$ cat src/rtl/tile_pkg.sv
// Shared constants and state encoding for the tile-matching board engine.
// Default layout pairs tile i with tile i+5 (ids 0..4, 3 bits per tile).
package tile_pkg;

  localparam int NUM_TILES = 10;
  localparam int PAIR_W    = 3;
  localparam int IDX_W     = 4;
  localparam logic [NUM_TILES*PAIR_W-1:0] LAYOUT_DEFAULT = 30'h23444688;

  typedef enum logic [2:0] {
    IDLE  = 3'd0,
    ONE   = 3'd1,
    CHECK = 3'd2,
    HOLD  = 3'd3,
    DONE  = 3'd4
  } state_t;

endpackage

$ cat src/rtl/tile_board_hold_timer.sv
// Loadable down counter for the mismatch display window; load/clear take effect next cycle.
// Decrement stops at zero; zero flag is combinational from the count.
module hold_timer #(
  parameter int WIDTH = 25
) (
  input  logic             CLOCK_50,
  input  logic             clear,
  input  logic             load,
  input  logic [WIDTH-1:0] loadValue,
  input  logic             dec,
  output logic [WIDTH-1:0] value,
  output logic             zero
);

  always_ff @(posedge CLOCK_50) begin
    if (clear)
      value <= '0;
    else if (load)
      value <= loadValue;
    else if (dec && value != '0)
      value <= value - 1'b1;
  end

  assign zero = (value == '0);

endmodule

$ cat src/rtl/tile_board.sv
// Board-state engine: tracks tiles down/up/matched, compares flipped pairs, holds mismatches.
// Flip shows next cycle, result 2 cycles after second flip; flips while busy or done are dropped.
module tile_board #(
  parameter int NUM_TILES = tile_pkg::NUM_TILES,
  parameter logic [NUM_TILES*tile_pkg::PAIR_W-1:0] LAYOUT = tile_pkg::LAYOUT_DEFAULT,
  parameter int HOLD_CYCLES = 25_000_000
) (
  input  logic                 CLOCK_50,
  input  logic                 resetn,
  input  logic                 start,
  input  logic                 flip_req,
  input  logic [3:0]           flip_idx,
  output logic [NUM_TILES-1:0] tile_up,
  output logic [NUM_TILES-1:0] tile_matched,
  output logic [2:0]           matched_pairs,
  output logic                 all_matched,
  output logic [7:0]           moves,
  output logic                 mismatch,
  output logic                 busy
);

  import tile_pkg::*;

  localparam int TIMER_W = (HOLD_CYCLES > 1) ? $clog2(HOLD_CYCLES) : 1;
  localparam logic [2:0] PAIRS_L = 3'(NUM_TILES / 2);
  localparam logic [TIMER_W-1:0] HOLD_LOAD = TIMER_W'(HOLD_CYCLES - 1);

  state_t state;
  logic [IDX_W-1:0] first, second;
  logic [PAIR_W-1:0] pairIds [NUM_TILES];
  logic flipOk, pairMatch, timerZero;
  logic [TIMER_W-1:0] timerValue;

  for (genvar i = 0; i < NUM_TILES; i++) begin : g_ids
    assign pairIds[i] = LAYOUT[PAIR_W*i +: PAIR_W];
  end

  // Range check first so the tile bit lookups only matter for real tiles.
  assign flipOk = flip_req && ({1'b0, flip_idx} < 5'(NUM_TILES))
                  && !tile_up[flip_idx] && !tile_matched[flip_idx];
  assign pairMatch = (pairIds[first] == pairIds[second]);

  hold_timer #(.WIDTH(TIMER_W)) u_timer (
    .CLOCK_50 (CLOCK_50),
    .clear    (!resetn || start),
    .load     (state == CHECK && !pairMatch),
    .loadValue(HOLD_LOAD),
    .dec      (state == HOLD),
    .value    (timerValue),
    .zero     (timerZero)
  );

  always_ff @(posedge CLOCK_50) begin
    mismatch <= 1'b0;
    if (!resetn || start) begin
      state         <= IDLE;
      tile_up       <= '0;
      tile_matched  <= '0;
      matched_pairs <= '0;
      all_matched   <= 1'b0;
      moves         <= '0;
      busy          <= 1'b0;
      first         <= '0;
      second        <= '0;
    end else begin
      case (state)
        IDLE: if (flipOk) begin
          tile_up[flip_idx] <= 1'b1;
          first             <= flip_idx;
          state             <= ONE;
        end
        ONE: if (flipOk) begin
          tile_up[flip_idx] <= 1'b1;
          second            <= flip_idx;
          if (moves != 8'hFF)
            moves <= moves + 8'd1;
          busy  <= 1'b1;
          state <= CHECK;
        end
        CHECK: if (pairMatch) begin
          tile_matched[first]  <= 1'b1;
          tile_matched[second] <= 1'b1;
          tile_up[first]       <= 1'b0;
          tile_up[second]      <= 1'b0;
          matched_pairs        <= matched_pairs + 3'd1;
          busy                 <= 1'b0;
          if (3'(matched_pairs + 3'd1) == PAIRS_L) begin
            all_matched <= 1'b1;
            state       <= DONE;
          end else begin
            state <= IDLE;
          end
        end else begin
          mismatch <= 1'b1;
          state    <= HOLD;
        end
        HOLD: if (timerZero) begin
          tile_up[first]  <= 1'b0;
          tile_up[second] <= 1'b0;
          busy            <= 1'b0;
          state           <= IDLE;
        end
        DONE: tile_up <= '0;
        default: state <= IDLE;
      endcase
    end
  end

endmodule

$ cat config.mk
export PLATFORM = asap7
export DESIGN_NAME = tile_board
export DESIGN_NICKNAME = d
export VERILOG_FILES = /design/src/rtl/tile_pkg.sv /design/src/rtl/tile_board_hold_timer.sv /design/src/rtl/tile_board.sv
export SDC_FILE = /design/constraint.sdc
export NUM_CORES = 1
export LEC_CHECK = 0
export BUFFER_PORTS_ARGS = -buffer_cell BUFx2_ASAP7_75t_R
export CELL_PAD_IN_SITES_DETAIL_PLACEMENT = 0
export CELL_PAD_IN_SITES_GLOBAL_PLACEMENT = 1
export CORE_MARGIN = 1
export CORE_UTILIZATION = 43
export CORNER = TC
export DETAILED_ROUTE_END_ITERATION = 12
export HOLD_SLACK_MARGIN = 10.0
export PLACE_DENSITY = 0.88
export RECOVER_POWER = 25
export SLEW_MARGIN = 20
export SYNTH_ARGS = -nofsm -noshare
export SYNTH_HDL_FRONTEND = slang
export SYNTH_SLANG_ARGS = --single-unit
$ cat constraint.sdc
# times in ps, capacitances in fF
create_clock -name CLOCK_50 -period 337 [get_ports CLOCK_50]
set_input_delay 0 -clock CLOCK_50 [delete_from_list [all_inputs] [get_ports CLOCK_50]]
set_output_delay 0 -clock CLOCK_50 [all_outputs]
set_load 2 [all_outputs]
# Word level (Yosys, flattened, before mapping)
# Memories as Yosys holds them, arrays and structs flattened.
# Cells that the tools add are included.
# totals
ff_bits,70
latchBits,0
ram_bits,0
rom_bits,96
output_inout_bits,34
n_memories,2
# classes
n_addsub,3
multipliers,0
n_div,0
magnitude_cmp,9
eq_ne,12
shift,0
muxes,31
bitwise_logic,11
reduce_logical,30
# memory_table
memory,depth,width,rd,rd_clocked_by_memory_dff,wr,line_no,rtl
(no name shown),16,3,1,0,0,tile_board.sv:41,assign pairMatch = (pairIds[first] == pairIds[second]);
(no name shown),16,3,1,0,0,tile_board.sv:41,
# op_table
cell,n
25-bit two-way mux,2
10-bit one-hot mux with 4 select lines,1
10-bit two-way mux,3
10-bit bitwise OR,3
3-bit two-way mux,9
25-bit zero test,1
25-bit nonzero test,1
"25-bit by 1-bit subtractor with 25-bit output, second input constant",1
10-bit AND,2
10-bit inverter,2
"4-bit by 5-bit < comparator with 1-bit output, second input constant",3
3-bit one-hot mux with 5 select lines,1
1-bit demux with 4-bit select,3
"4-bit by 1-bit >= comparator with 1-bit output, second input constant",3
4-bit AND reduction,3
"5-bit >= comparator, second input constant",2
4-bit inverter with 5-bit output,2
1-bit two-way mux,9
"8-bit by 1-bit adder with 8-bit output, second input constant",1
1-bit binary-select mux with 4-bit select,2
1-bit logical AND,8
"2-bit != test, second input constant",4
"8-bit != test, second input constant",1
"3-bit by 2-bit equality test with 1-bit output, second input constant",2
17 further kinds,27

# Depth between registers and ports, before layout
# Gate-level depths: netlist of the first run.
# depth
depth_word,9
depth_mapped,10

# Hierarchy
# A second synthesis of the first run with hierarchy kept.
# unflattened
cells_unflattened,564
area_unflattened_um2,66.383
# modules_own_cells
module,n_inst,cells_each,area_per_inst_um2
tile_board,1,335,39.847
hold_timer,1,229,26.536

# Worst setup path before layout of the first run
# No wires, ideal clock.
# synth_timing
path_type,reg2reg
startpoint,register first[3]
endpoint,register tile_up[0]
setup_ps,20.4
arrival_ps,315.6
path_slack_ps,1.0
path_stages_with_launch,10
synth_period_minus_slack_ps,336.0
cell_sequence,DFFHQNx1 > BUFx3 > OA211x2 > AO21x1 > XNOR2x1 > NAND2x1 > OA31x2 > AOI221x1 > OR3x1 > NAND2x2
# synth_via
elab_chain_cells,9
word_cells_on_any_way,18
cone_classes,2 x order compare; 2 x eq/ne; 7 x mux; 4 x bitwise; 2 x reduce/logical; 1 x memory
# synth_rtl
element,line_no,rtl
"start, declared",tile_board.sv:29,"logic [IDX_W-1:0] first, second;"
"start signal, assigned",tile_board.sv:69,first <= flip_idx;
4-bit by 5-bit < comparator with 1-bit output (not written as such) / 4-bit by 1-bit >= comparator with 1-bit output (equally long branches),"tile_board.sv:83, tile_board.sv:98",
1-bit logical AND (not written as such),"tile_board.sv:83, tile_board.sv:98",
1-bit two-way mux (not written as such),"tile_board.sv:83, tile_board.sv:98",
1-bit demux with 4-bit select,"tile_board.sv:83, tile_board.sv:98",
10-bit inverter (no source line),-,
10-bit AND (no source line) (2 in series),-,
"10-bit two-way mux, on equally long branches","tile_board.sv:80, tile_board.sv:97",
10-bit one-hot mux with 4 select lines,tile_board.sv:66,case (state)
"end signal, assigned by index",tile_board.sv:68,tile_up[flip_idx] <= 1'b1;
"end signal, assigned by index",tile_board.sv:83,tile_up[first] <= 1'b0;
"end signal, assigned by index",tile_board.sv:84,tile_up[second] <= 1'b0;
"end, declared",tile_board.sv:13,"output logic [NUM_TILES-1:0] tile_up,"
# Several ways; a longest one is shown, not always the timed one. The select of a mux whose other input is x is not followed.
# A chain may end at the register's enable or synchronous reset.

# Worst setup path in the final report of the first run
# layout_timing
startpoint,register second[3]
endpoint,register tile_up[0]
# layout_via
elab_chain_cells,8
word_cells_on_any_way,17
cone_classes,2 x order compare; 2 x eq/ne; 7 x mux; 3 x bitwise; 2 x reduce/logical; 1 x memory
# layout_rtl
element,line_no,rtl
"start, declared",tile_board.sv:29,
"start signal, assigned",tile_board.sv:74,second <= flip_idx;
4-bit by 5-bit < comparator with 1-bit output (not written as such) / 4-bit by 1-bit >= comparator with 1-bit output (equally long branches),"tile_board.sv:84, tile_board.sv:99",
1-bit logical AND (not written as such),"tile_board.sv:84, tile_board.sv:99",
1-bit two-way mux (not written as such),"tile_board.sv:84, tile_board.sv:99",
1-bit demux with 4-bit select,"tile_board.sv:84, tile_board.sv:99",
10-bit inverter (no source line),-,
10-bit AND (no source line),-,
"10-bit two-way mux, on equally long branches","tile_board.sv:80, tile_board.sv:97",
10-bit one-hot mux with 4 select lines,tile_board.sv:66,
# Several ways; a longest one is shown, not always the timed one. The select of a mux whose other input is x is not followed.

==> impl_metrics.tcl, run 1 <==
set metrics [dict create \
    max_freq_mhz 3000 \
    synth_flop_cell "DFFHQNx1" \
    synth_async_sr_flop_share_pct 0 \
    intPower_w 0.000377 \
    path_class "reg2reg" \
    period_share_pct 98.8 \
    wl_m2_um 468 \
    synth_area_per_cell_um2 0.125 \
    slew_headroom_pct 57.7 \
    core_area_um2 131 \
    die_w_um 13.6 \
    h-tree-depth 3 \
    synth.most_common_cell "DFFHQNx1" \
    grt_usage_pct 8.22 \
    worst-endpoint-arrival_ps 383 \
    ioPinCount 42 \
    rows 42 \
    drive_gt1_share_pct 45.4 \
    die_h_um 13.6 \
    fin_crit_ps 333 \
    worst_pin_slew_ps 135 \
    drv_slew 0 \
    cts.path.max_buffers 2 \
    comb_power_share_pct 10.5 \
    irDropWorstVdd_mv 2.87 \
    synthCells 464 \
    setup_viol 0 \
    power_density_nw_per_um2 7160 \
    yosysWarningCount 1 \
    worstHoldEndpoint "matched_pairs[1]" \
    r2r-start "second[3]" \
    pwr-share-clk_pct 39.5 \
    hpwl_um 891 \
    wl_per_cell_um 1.85 \
    wl_um 1190 \
    drv_cap 0 \
    outcome "finished clean" \
    r2r_cells 9 \
    cp_cell_sequence "OA211x2 -> AO21x1 -> XNOR2x1 -> NAND2x1 -> OA31x2 -> AOI221x1 -> BUFx6f -> OR3x1 -> NAND2x2" \
    initial_core_util_pct 44.4 \
    synthToLayoutAreaGrowth_pct 18.7 \
    finClkSkew_ps 5.03 \
    hold_viol 0 \
    syn-cell-area_um2 58.2 \
    num_antenna_cells 0 \
    synth_nets 472 \
    place_area_um2 66.2 \
    cp_slowest_cell "DFFHQNx1" \
    cts_tree "done" \
    hp-class "in2reg" \
    grt_max_degree 31 \
    via_per_inst 6.79 \
    fin_tns_setup_ps 0 \
    drcViolationCount 0 \
    cts_sinks 70 \
    n_fill_cell 692 \
    holdCritStartpoint "resetn" \
    worstPathRequired_ps 387 \
    rsz0062_at_grt "true" \
    path_clk_slew_ps 24 \
    synthDominantCellAreaShare_pct 35.1 \
    grt_pass1_vias 4154 \
    synth-seq-cells 70 \
    critPathMaxFanout 10 \
    yosys-top-cells-area "DFFHQNx1 35%, AND2x2 6.5%, XNOR2x2 5.8%" \
    port_buffers 41 \
    start_kind "flip-flop" \
    nets 560 \
    die_area_um2 186 \
    fin_util_pct 52.7 \
    numCtsBuffers 9 \
    switching_share_pct 23.8 \
    gp_congestion 0.629 \
    r2r_slack_ps 4 \
    yosysTopAreaCell "DFFHQNx1" \
    synthDistinctLibCells 37 \
    min_path_cells 3 \
    p_seq_share_pct 50.1 \
    ant_nets 0 \
    yosysSeqAreaShare_pct 35.1 \
    reg2reg_to "tile_up[0]" \
    grt_first_pass_wirelength_um 1930 \
    dr_wl_m4_um 90 \
    drt_iter0_markers 107 \
    cts_root_buf "BUFx4" \
    design_area_um2 69.1 \
    clock_latency_ps 64 \
    setup.worst_path.end_class "flip-flop" \
    vias 4353 \
    total_power_w 0.000494 \
    whs_ps 10.2 \
    dr.pass1.iters 4 \
    synth.top_cells.by_count "70 x DFFHQNx1, 55 x INVx1, 43 x AND2x2" \
    p_switching_w 0.000118 \
    grt.overflow.total 0 \
    dr_wl_m3_um 583 \
    critical_path.max_stage_delay_ps 68 \
    cellLeakagePower_nw 76.4 \
]
[sequential cells by signal (all words and copies together) (netlist names)]
signal	flops
matched_pairs	3
moves	8
second	4
tile_matched	10
all_matched	1
u_timer.value	25
mismatch	1
tile_up	10
state	3
first	4
busy	1
[layout make-up]
| class | count | area (µm²) | area share [%] |
|---|---|---|---|
| clock buffer | 15 | 1.94 | 2.81 |
| tap | 84 | 2.45 | 3.55 |
| multi-input combinational | 311 | 33.2 | 48.1 |
| inverter | 57 | 2.52 | 3.65 |
| sequential | 70 | 20.4 | 29.5 |
| clock inverter | 1 | 0.0729 | 0.106 |
| timing repair buffer | 103 | 8.47 | 12.3 |
[cells in the final DEF (no fill, tap or decap), types with 6 or more instances in the layout]
cell type,instances
INVx1,55
AND3x1,26
AO32x1,12
BUFx3,51
XNOR2x2,21
BUFx4,9
AO21x1,25
DFFHQNx1,70
NAND2x1,26
AO221x1,6
OA21x2,30
OR3x1,27
OAI21x1,9
BUFx2,51
NOR2x1,11
OR4x1,6
OA211x2,15
AND2x2,43
OR2x2,6
AND4x1,11
[per-stage QoR]
| step | setup WS (ps) | instances |
|---|---|---|
| detailed placement | -7.15 | 615 |
| global placement | -3.00 | 615 |
| floorplan | 1.01 | 464 |
| CTS | 5.74 | 639 |
| global route | -4.39 | 641 |
| finish | 3.91 | 641 |
[power by group through the flow]
stage | clock network [W] | registers (W) | logic [W]
5_1_grt | 0.000205 | 0.000248 | 0.0000540
4_1_cts | 0.000197 | 0.000248 | 0.0000516
3_3_place_gp | 0 | 0.000258 | 0.0000494
3_5_place_dp | 0 | 0.000258 | 0.0000496
2_1_floorplan | 0 | 0.000258 | 0.0000397
6_report | 0.000195 | 0.000248 | 0.0000517
[routing by layer]
layer  global-route usage (%)  vias to the layer above  share of wire [%]
M6                          0                        0                  0
M7                          0                        -                  0
M4                       2.41                       54                7.6
M5                       3.06                        0                3.7
M3                       16.4                      219                 49
M2                       18.2                     2307                 39
M1                          -                     1773                  -
[critical path, delay by kind of cell (launching register included)]
kind / cells / cell delay, ps
AOI/OAI and AO/OA: 4 / 128
xor gates and xnor gates: 1 / 24
buffers and inverters: 1 / 28
and+or+nand+nor: 3 / 69
DFF: 1 / 68
[logic make-up after synthesis]
| kind of cell | after synthesis | synth area share, % |
|---|---|---|
| AND/OR/NAND/NOR | 177 | 29.1 |
| flip-flops | 70 | 35.1 |
| buffers and inverters | 83 | 8.01 |
| XOR/XNOR | 23 | 6.36 |
| AO/OA/AOI/OAI | 111 | 21.5 |
[worst max path at each step]
stage	from	to	slack [ps]	depth (start not counted)
5_1_grt	second[3]	tile_up[0]	-4	9
4_1_cts	second[0]	tile_up[0]	6	9
3_3_place_gp	second[0]	u_timer.value[8]	-3	8
3_5_place_dp	second[0]	u_timer.value[8]	-7	8
6_report	second[3]	tile_up[0]	4	9
2_1_floorplan	first[3]	tile_up[0]	1	9
[timing repair]
item / CTS / global route
endpoints found under the hold margin: 9 / 0
hold buffers: 8 / 0
setup buffers: 0 / 2
pin swaps: 0 / 1
endpoints found under the setup margin: 9 / 8
resized for setup: 3 / 0
No activity file was read; power rests on OpenSTA's default activity.
==> run 2: changes to the inputs <==
- CORE_UTILIZATION: 43 -> 47
- PLACE_DENSITY: 0.88 -> 0.91
- clock period: 337 -> 370 ps (I/O delays scaled with it)
==> run 2 against run 1 <==
Combinational power fell by 14%. Total power rose by 0.50%. Global-route usage rose by 0.078 points. Maximum frequency down 6.4%. First-iteration DRC count is 30% higher. Non-clock buffer count is 30 lower. Design area down 3.3%. Worst setup slack improved by 10 ps. Sequential cell count stayed put. Largest power group is now the clock network.
==> impl_metrics.tcl, run 2 (synthesis results as in run 1) <==
set metrics [dict create \
    num_antenna_cells 0 \
    worstPathRequired_ps 423 \
    cts_tree "done" \
    irDropWorstVdd_mv 4.57 \
    numCtsBuffers 9 \
    hp-class "in2reg" \
    synthToLayoutAreaGrowth_pct 14.8 \
    cellLeakagePower_nw 71.2 \
    max_freq_mhz 2810 \
    switching_share_pct 22.2 \
    die_area_um2 172 \
    setup.worst_path.end_class "flip-flop" \
    top_regs "u_timer.value x25, tile_matched x10, tile_up x10" \
    fin_tns_setup_ps 0 \
    via_per_inst 7.09 \
    outcome "finished clean" \
    ant_nets 0 \
    path_clk_slew_ps 23 \
    wl_per_cell_um 1.91 \
    h-tree-depth 3 \
    worst-endpoint-arrival_ps 409 \
    drt_iter0_markers 139 \
    finClkSkew_ps 3.86 \
    cts_sinks 70 \
    largest_reg_flops 25 \
    place_ws_ps 5.55 \
    drive_gt1_share_pct 42.1 \
    total_power_w 0.000497 \
    grt_first_pass_wirelength_um 1880 \
    start_kind "flip-flop" \
    period_share_pct 96.2 \
    gp_congestion 0.552 \
    setup_viol 0 \
    p_seq_share_pct 45.4 \
    fin_crit_ps 356 \
    grt_max_degree 34 \
    final_cell_mix "70 x DFFHQNx1, 55 x INVx1, 49 x BUFx2, 43 x AND2x2, 30 x OA21x2" \
    intPower_w 0.000386 \
    vias 4306 \
    largest_register "u_timer.value" \
    power_density_nw_per_um2 7430 \
    drv_cap 0 \
    layout_commonest_cell "DFFHQNx1" \
    slew_headroom_pct 56.8 \
    place_area_um2 63.5 \
    rsz0062_at_grt "false" \
    port_buffers 41 \
    pwr-share-clk_pct 45.6 \
    hold_viol 0 \
    clock_latency_ps 65 \
    die_h_um 13.1 \
    grt_usage_pct 8.30 \
    worst_slack_ps 14.1 \
    path_class "reg2reg" \
    comb_power_share_pct 8.9 \
    p_switching_w 0.000111 \
    drv_slew 0 \
    core_area_um2 120 \
    ioPinCount 42 \
    drcViolationCount 0 \
    cts.path.max_buffers 2 \
    cts_root_buf "BUFx4" \
    design_area_um2 66.8 \
    hpwl_um 853 \
    dr.pass1.iters 4 \
    initial_core_util_pct 48.7 \
    worst_pin_slew_ps 138 \
    critPathMaxFanout 9 \
    nets 530 \
    cts_setup_buffers 0 \
    rows 40 \
    whs_ps 13.1 \
    grt_pass1_vias 4072 \
    grt.overflow.total 0 \
    wl_um 1160 \
    n_fill_cell 630 \
    die_w_um 13.1 \
]
[run 2: final timing paths]
path                    start    endpoint  slack, ps  cells past startpoint
hold reg to reg    tile_up[3]  tile_up[3]         72                      2
setup / recovery    second[3]  tile_up[6]         14                      8
hold / removal    flip_idx[2]  tile_up[9]         13                      5
setup reg to reg    second[3]  tile_up[6]         14                      8
[run 2: critical path, cell delays in order (launching register included)]
cell,delay [ps]
DFFHQNx1,70
OA211x2,48
AO21x1,27
XNOR2x1,23
NAND2x1,26
OA31x2,39
AO221x1,59
AND3x1,34
AO21x1,17
[run 2: cell type report]
type / count / area [µm²] / share of cell area, %
multi-input combinational: 311 / 33.2 / 49.7
sequential: 70 / 20.4 / 30.5
timing repair buffer: 73 / 5.67 / 8.49
clock buffer: 15 / 2.61 / 3.90
inverter: 57 / 2.52 / 3.77
tap: 80 / 2.33 / 3.49
clock inverter: 1 / 0.0729 / 0.109
[run 2: per-stage QoR]
stage               std cells  util, %
finish                    607     55.9
global route              607     55.9
CTS                       607     55.9
detailed placement        583     53.1
global placement          583     53.1
floorplan                 464        -
[run 2: power by group through the flow]
stage / Clock [W] / Sequential, W / Combinational (W)
2_1_floorplan: 0 / 0.000235 / 0.0000361
3_3_place_gp: 0 / 0.000235 / 0.0000421
3_5_place_dp: 0 / 0.000235 / 0.0000423
4_1_cts: 0.000228 / 0.000226 / 0.0000440
5_1_grt: 0.000236 / 0.000226 / 0.0000463
6_report: 0.000227 / 0.000226 / 0.0000445
[run 2: metal layers]
metal / vias up / track usage (%) / routed length, µm
M5: 0 / 2.10 / 29
M4: 47 / 2.85 / 108
M1: 1713 / - / -
M2: 2271 / 18.5 / 446
M6: 0 / 0 / 0
M3: 275 / 16.9 / 573
M7: - / 0 / 0
[run 2: repair_timing]
item | 4_1_cts | 5_1_grt
hold endpoints to repair | 11 | 0
gates cloned | 0 | 0
pin swaps | 0 | 0
hold buffers | 8 | 0
gates resized for setup | 1 | 1
endpoints found under the setup margin | 3 | 18
==> run 3: changes to the inputs <==
- ABC_AREA: not set -> 1
- CORE_UTILIZATION: 47 -> 48
- PLACE_DENSITY: 0.91 -> 0.93
==> run 3 against run 2 <==
Count of clock-buffer cells in the layout decreased by 1. Die area rose by 15%. Combinational power shrank 5.6%. Highest routed layer unchanged. Total power down 16%. Critical path type unchanged. Global-route usage increased by 0.79 points. Critical path depth is 2 higher. Non-clock buffer count shrank 3. Cell count grew 23%. Worst hold slack better by 9.0 ps. Clock skew is 0.56 ps higher.
==> impl_metrics.tcl, run 3 <==
set metrics [dict create \
    setup_viol 0 \
    syn-cell-area_um2 70.4 \
    path_clk_slew_ps 23 \
    r2r_cells 10 \
    synthDominantCellAreaShare_pct 29.0 \
    rsz0062_at_grt "false" \
    outcome "finished clean" \
    intPower_w 0.000311 \
    yosys-top-cells-area "DFFHQNx1 29%, AOI21x1 11%, NAND2x1 10%" \
    hold_viol 0 \
    whs_ps 22.1 \
    start_kind "flip-flop" \
    synthCells 602 \
    finClkSkew_ps 4.42 \
    setup.worst_path.end_class "flip-flop" \
    wl_um 1400 \
    cellLeakagePower_nw 76.7 \
    final_cell_mix "84 x NAND2x1, 71 x INVx1, 70 x DFFHQNx1, 66 x AOI21x1, 62 x NOR2x1" \
    numCtsBuffers 9 \
    vias 5063 \
    synthToLayoutAreaGrowth_pct 10.0 \
    drv_slew 0 \
    comb_power_share_pct 10.1 \
    grt_first_pass_wirelength_um 2310 \
    synth_area_per_cell_um2 0.117 \
    fin_crit_ps 348 \
    layout_commonest_cell "NAND2x1" \
    regArea_um2 20.4 \
    yosysWarningCount 1 \
    synth.top_cells.by_count "84 x NAND2x1, 71 x INVx1, 70 x DFFHQNx1" \
    cts.path.max_buffers 2 \
    power_density_nw_per_um2 5390 \
    cts_root_buf "BUFx4" \
    largest_reg_flops 25 \
    yosysTopAreaCell "DFFHQNx1" \
    p_seq_share_pct 54.1 \
    grt_max_degree 27 \
    worst_pin_slew_ps 151 \
    worst_slack_ps 21.5 \
    yosysSeqAreaShare_pct 29.0 \
    n_fill_cell 768 \
    num_antenna_cells 0 \
    top_regs "u_timer.value x25, tile_matched x10, tile_up x10" \
    place_ws_ps 28.2 \
    dr.pass1.iters 3 \
    critPathMaxFanout 10 \
    hpwl_um 1090 \
    grt.overflow.total 0 \
    wl_per_cell_um 1.87 \
    pwr-share-clk_pct 35.8 \
    hp-class "in2reg" \
    via_per_inst 6.77 \
    gp_congestion 0.583 \
    clock_latency_ps 64 \
    rows 44 \
    synth_nets 610 \
    synthDistinctLibCells 30 \
    switching_share_pct 25.4 \
    die_h_um 14.1 \
    min_path_cells 7 \
    synth-seq-cells 70 \
    worstPathRequired_ps 417 \
    irDropWorstVdd_mv 1.76 \
    grt_usage_pct 9.09 \
    fin_tns_setup_ps 0 \
    multi_input_area_um2 43.7 \
    initial_core_util_pct 49.2 \
    ant_nets 0 \
    synth.most_common_cell "NAND2x1" \
    slew_headroom_pct 52.7 \
    h-tree-depth 3 \
    cts_tree "done" \
    path_class "reg2reg" \
    drcViolationCount 0 \
    max_freq_mhz 2870 \
    drv_cap 0 \
    drt_iter0_markers 69 \
    core_area_um2 143 \
    port_buffers 41 \
    synth_flop_cell "DFFHQNx1" \
    largest_register "u_timer.value" \
    cts_setup_buffers 0 \
    nets 665 \
    cts_sinks 70 \
    grt_pass1_vias 4905 \
    worst-endpoint-arrival_ps 396 \
    die_area_um2 199 \
    ioPinCount 42 \
    period_share_pct 94.2 \
    synth_async_sr_flop_share_pct 0 \
    p_switching_w 0.000106 \
    drive_gt1_share_pct 25.3 \
    die_w_um 14.1 \
]
## run 3: kinds of logic after synthesis
group | Yosys count | synth area share (%)
AND/OR/NAND/NOR | 235 | 31.5
AO/OA/AOI/OAI | 169 | 26.2
XOR/XNOR | 19 | 4.37
buffers and inverters | 109 | 8.97
flip-flops | 70 | 29.0
## run 3: what timing repair did
action / 4_1_cts / 5_1_grt
hold endpoints to repair: 19 / 0
hold buffers: 14 / 0
endpoints found under the setup margin: 0 / 0
gates resized for setup: 0 / 0
## run 3: power by group through the flow
stage	Combinational (W)	Sequential [W]	Clock, W
floorplan	0.0000349	0.000234	0
global placement	0.0000393	0.000235	0
detailed placement	0.0000396	0.000236	0
CTS	0.0000419	0.000226	0.000150
global route	0.0000439	0.000226	0.000158
finish	0.0000420	0.000226	0.000149
## run 3: final cells by class
class / count / share of cell area (%)
Timing Repair Buffer: 70 / 6.95
Multi-Input combinational cell: 423 / 56.4
Sequential cell: 70 / 26.4
Clock buffer: 14 / 2.00
Tap cell: 88 / 3.31
Inverter: 83 / 5.03
## run 3: per-stage QoR
| step | area [µm²] | utilization, % | power, W | std cells |
|---|---|---|---|---|
| global route | 77.5 | 54.1 | 0.000428 | 748 |
| CTS | 77.5 | 54.2 | 0.000418 | 748 |
| floorplan | 70.4 | - | 0.000269 | 602 |
| detailed placement | 74.9 | 52.4 | 0.000275 | 720 |
| global placement | 74.9 | 52.4 | 0.000275 | 720 |
| finish | 77.5 | 54.1 | 0.000418 | 748 |
## run 3: path summary, 6_finish.rpt
kind	from	endpoint	slack (ps)
hold / removal	flip_req	second[3]	22
hold reg to reg	all_matched	all_matched	53
setup reg to reg	second[0]	u_timer.value[12]	22
setup / recovery	second[0]	u_timer.value[12]	22
## run 3: layer usage
layer / vias to the layer above / routed length (µm) / track usage [%]
M7: - / 0 / 0
M6: 0 / 0 / 0
M5: 0 / 34 / 2.70
M4: 41 / 139 / 2.35
M3: 269 / 683 / 18.0
M2: 2703 / 544 / 21.1
M1: 2050 / - / -
## run 3: worst max-delay path, cell delays in order, from the launching register on
cell and delay (ps):
DFFHQNx1 95, INVx4 24, NAND2x1 21, OAI21x1 21, XNOR2x1 27, NAND2x1 21, OAI21x1 24, BUFx3 34
INVx3 24, NOR2x1 22, AOI21x1 13
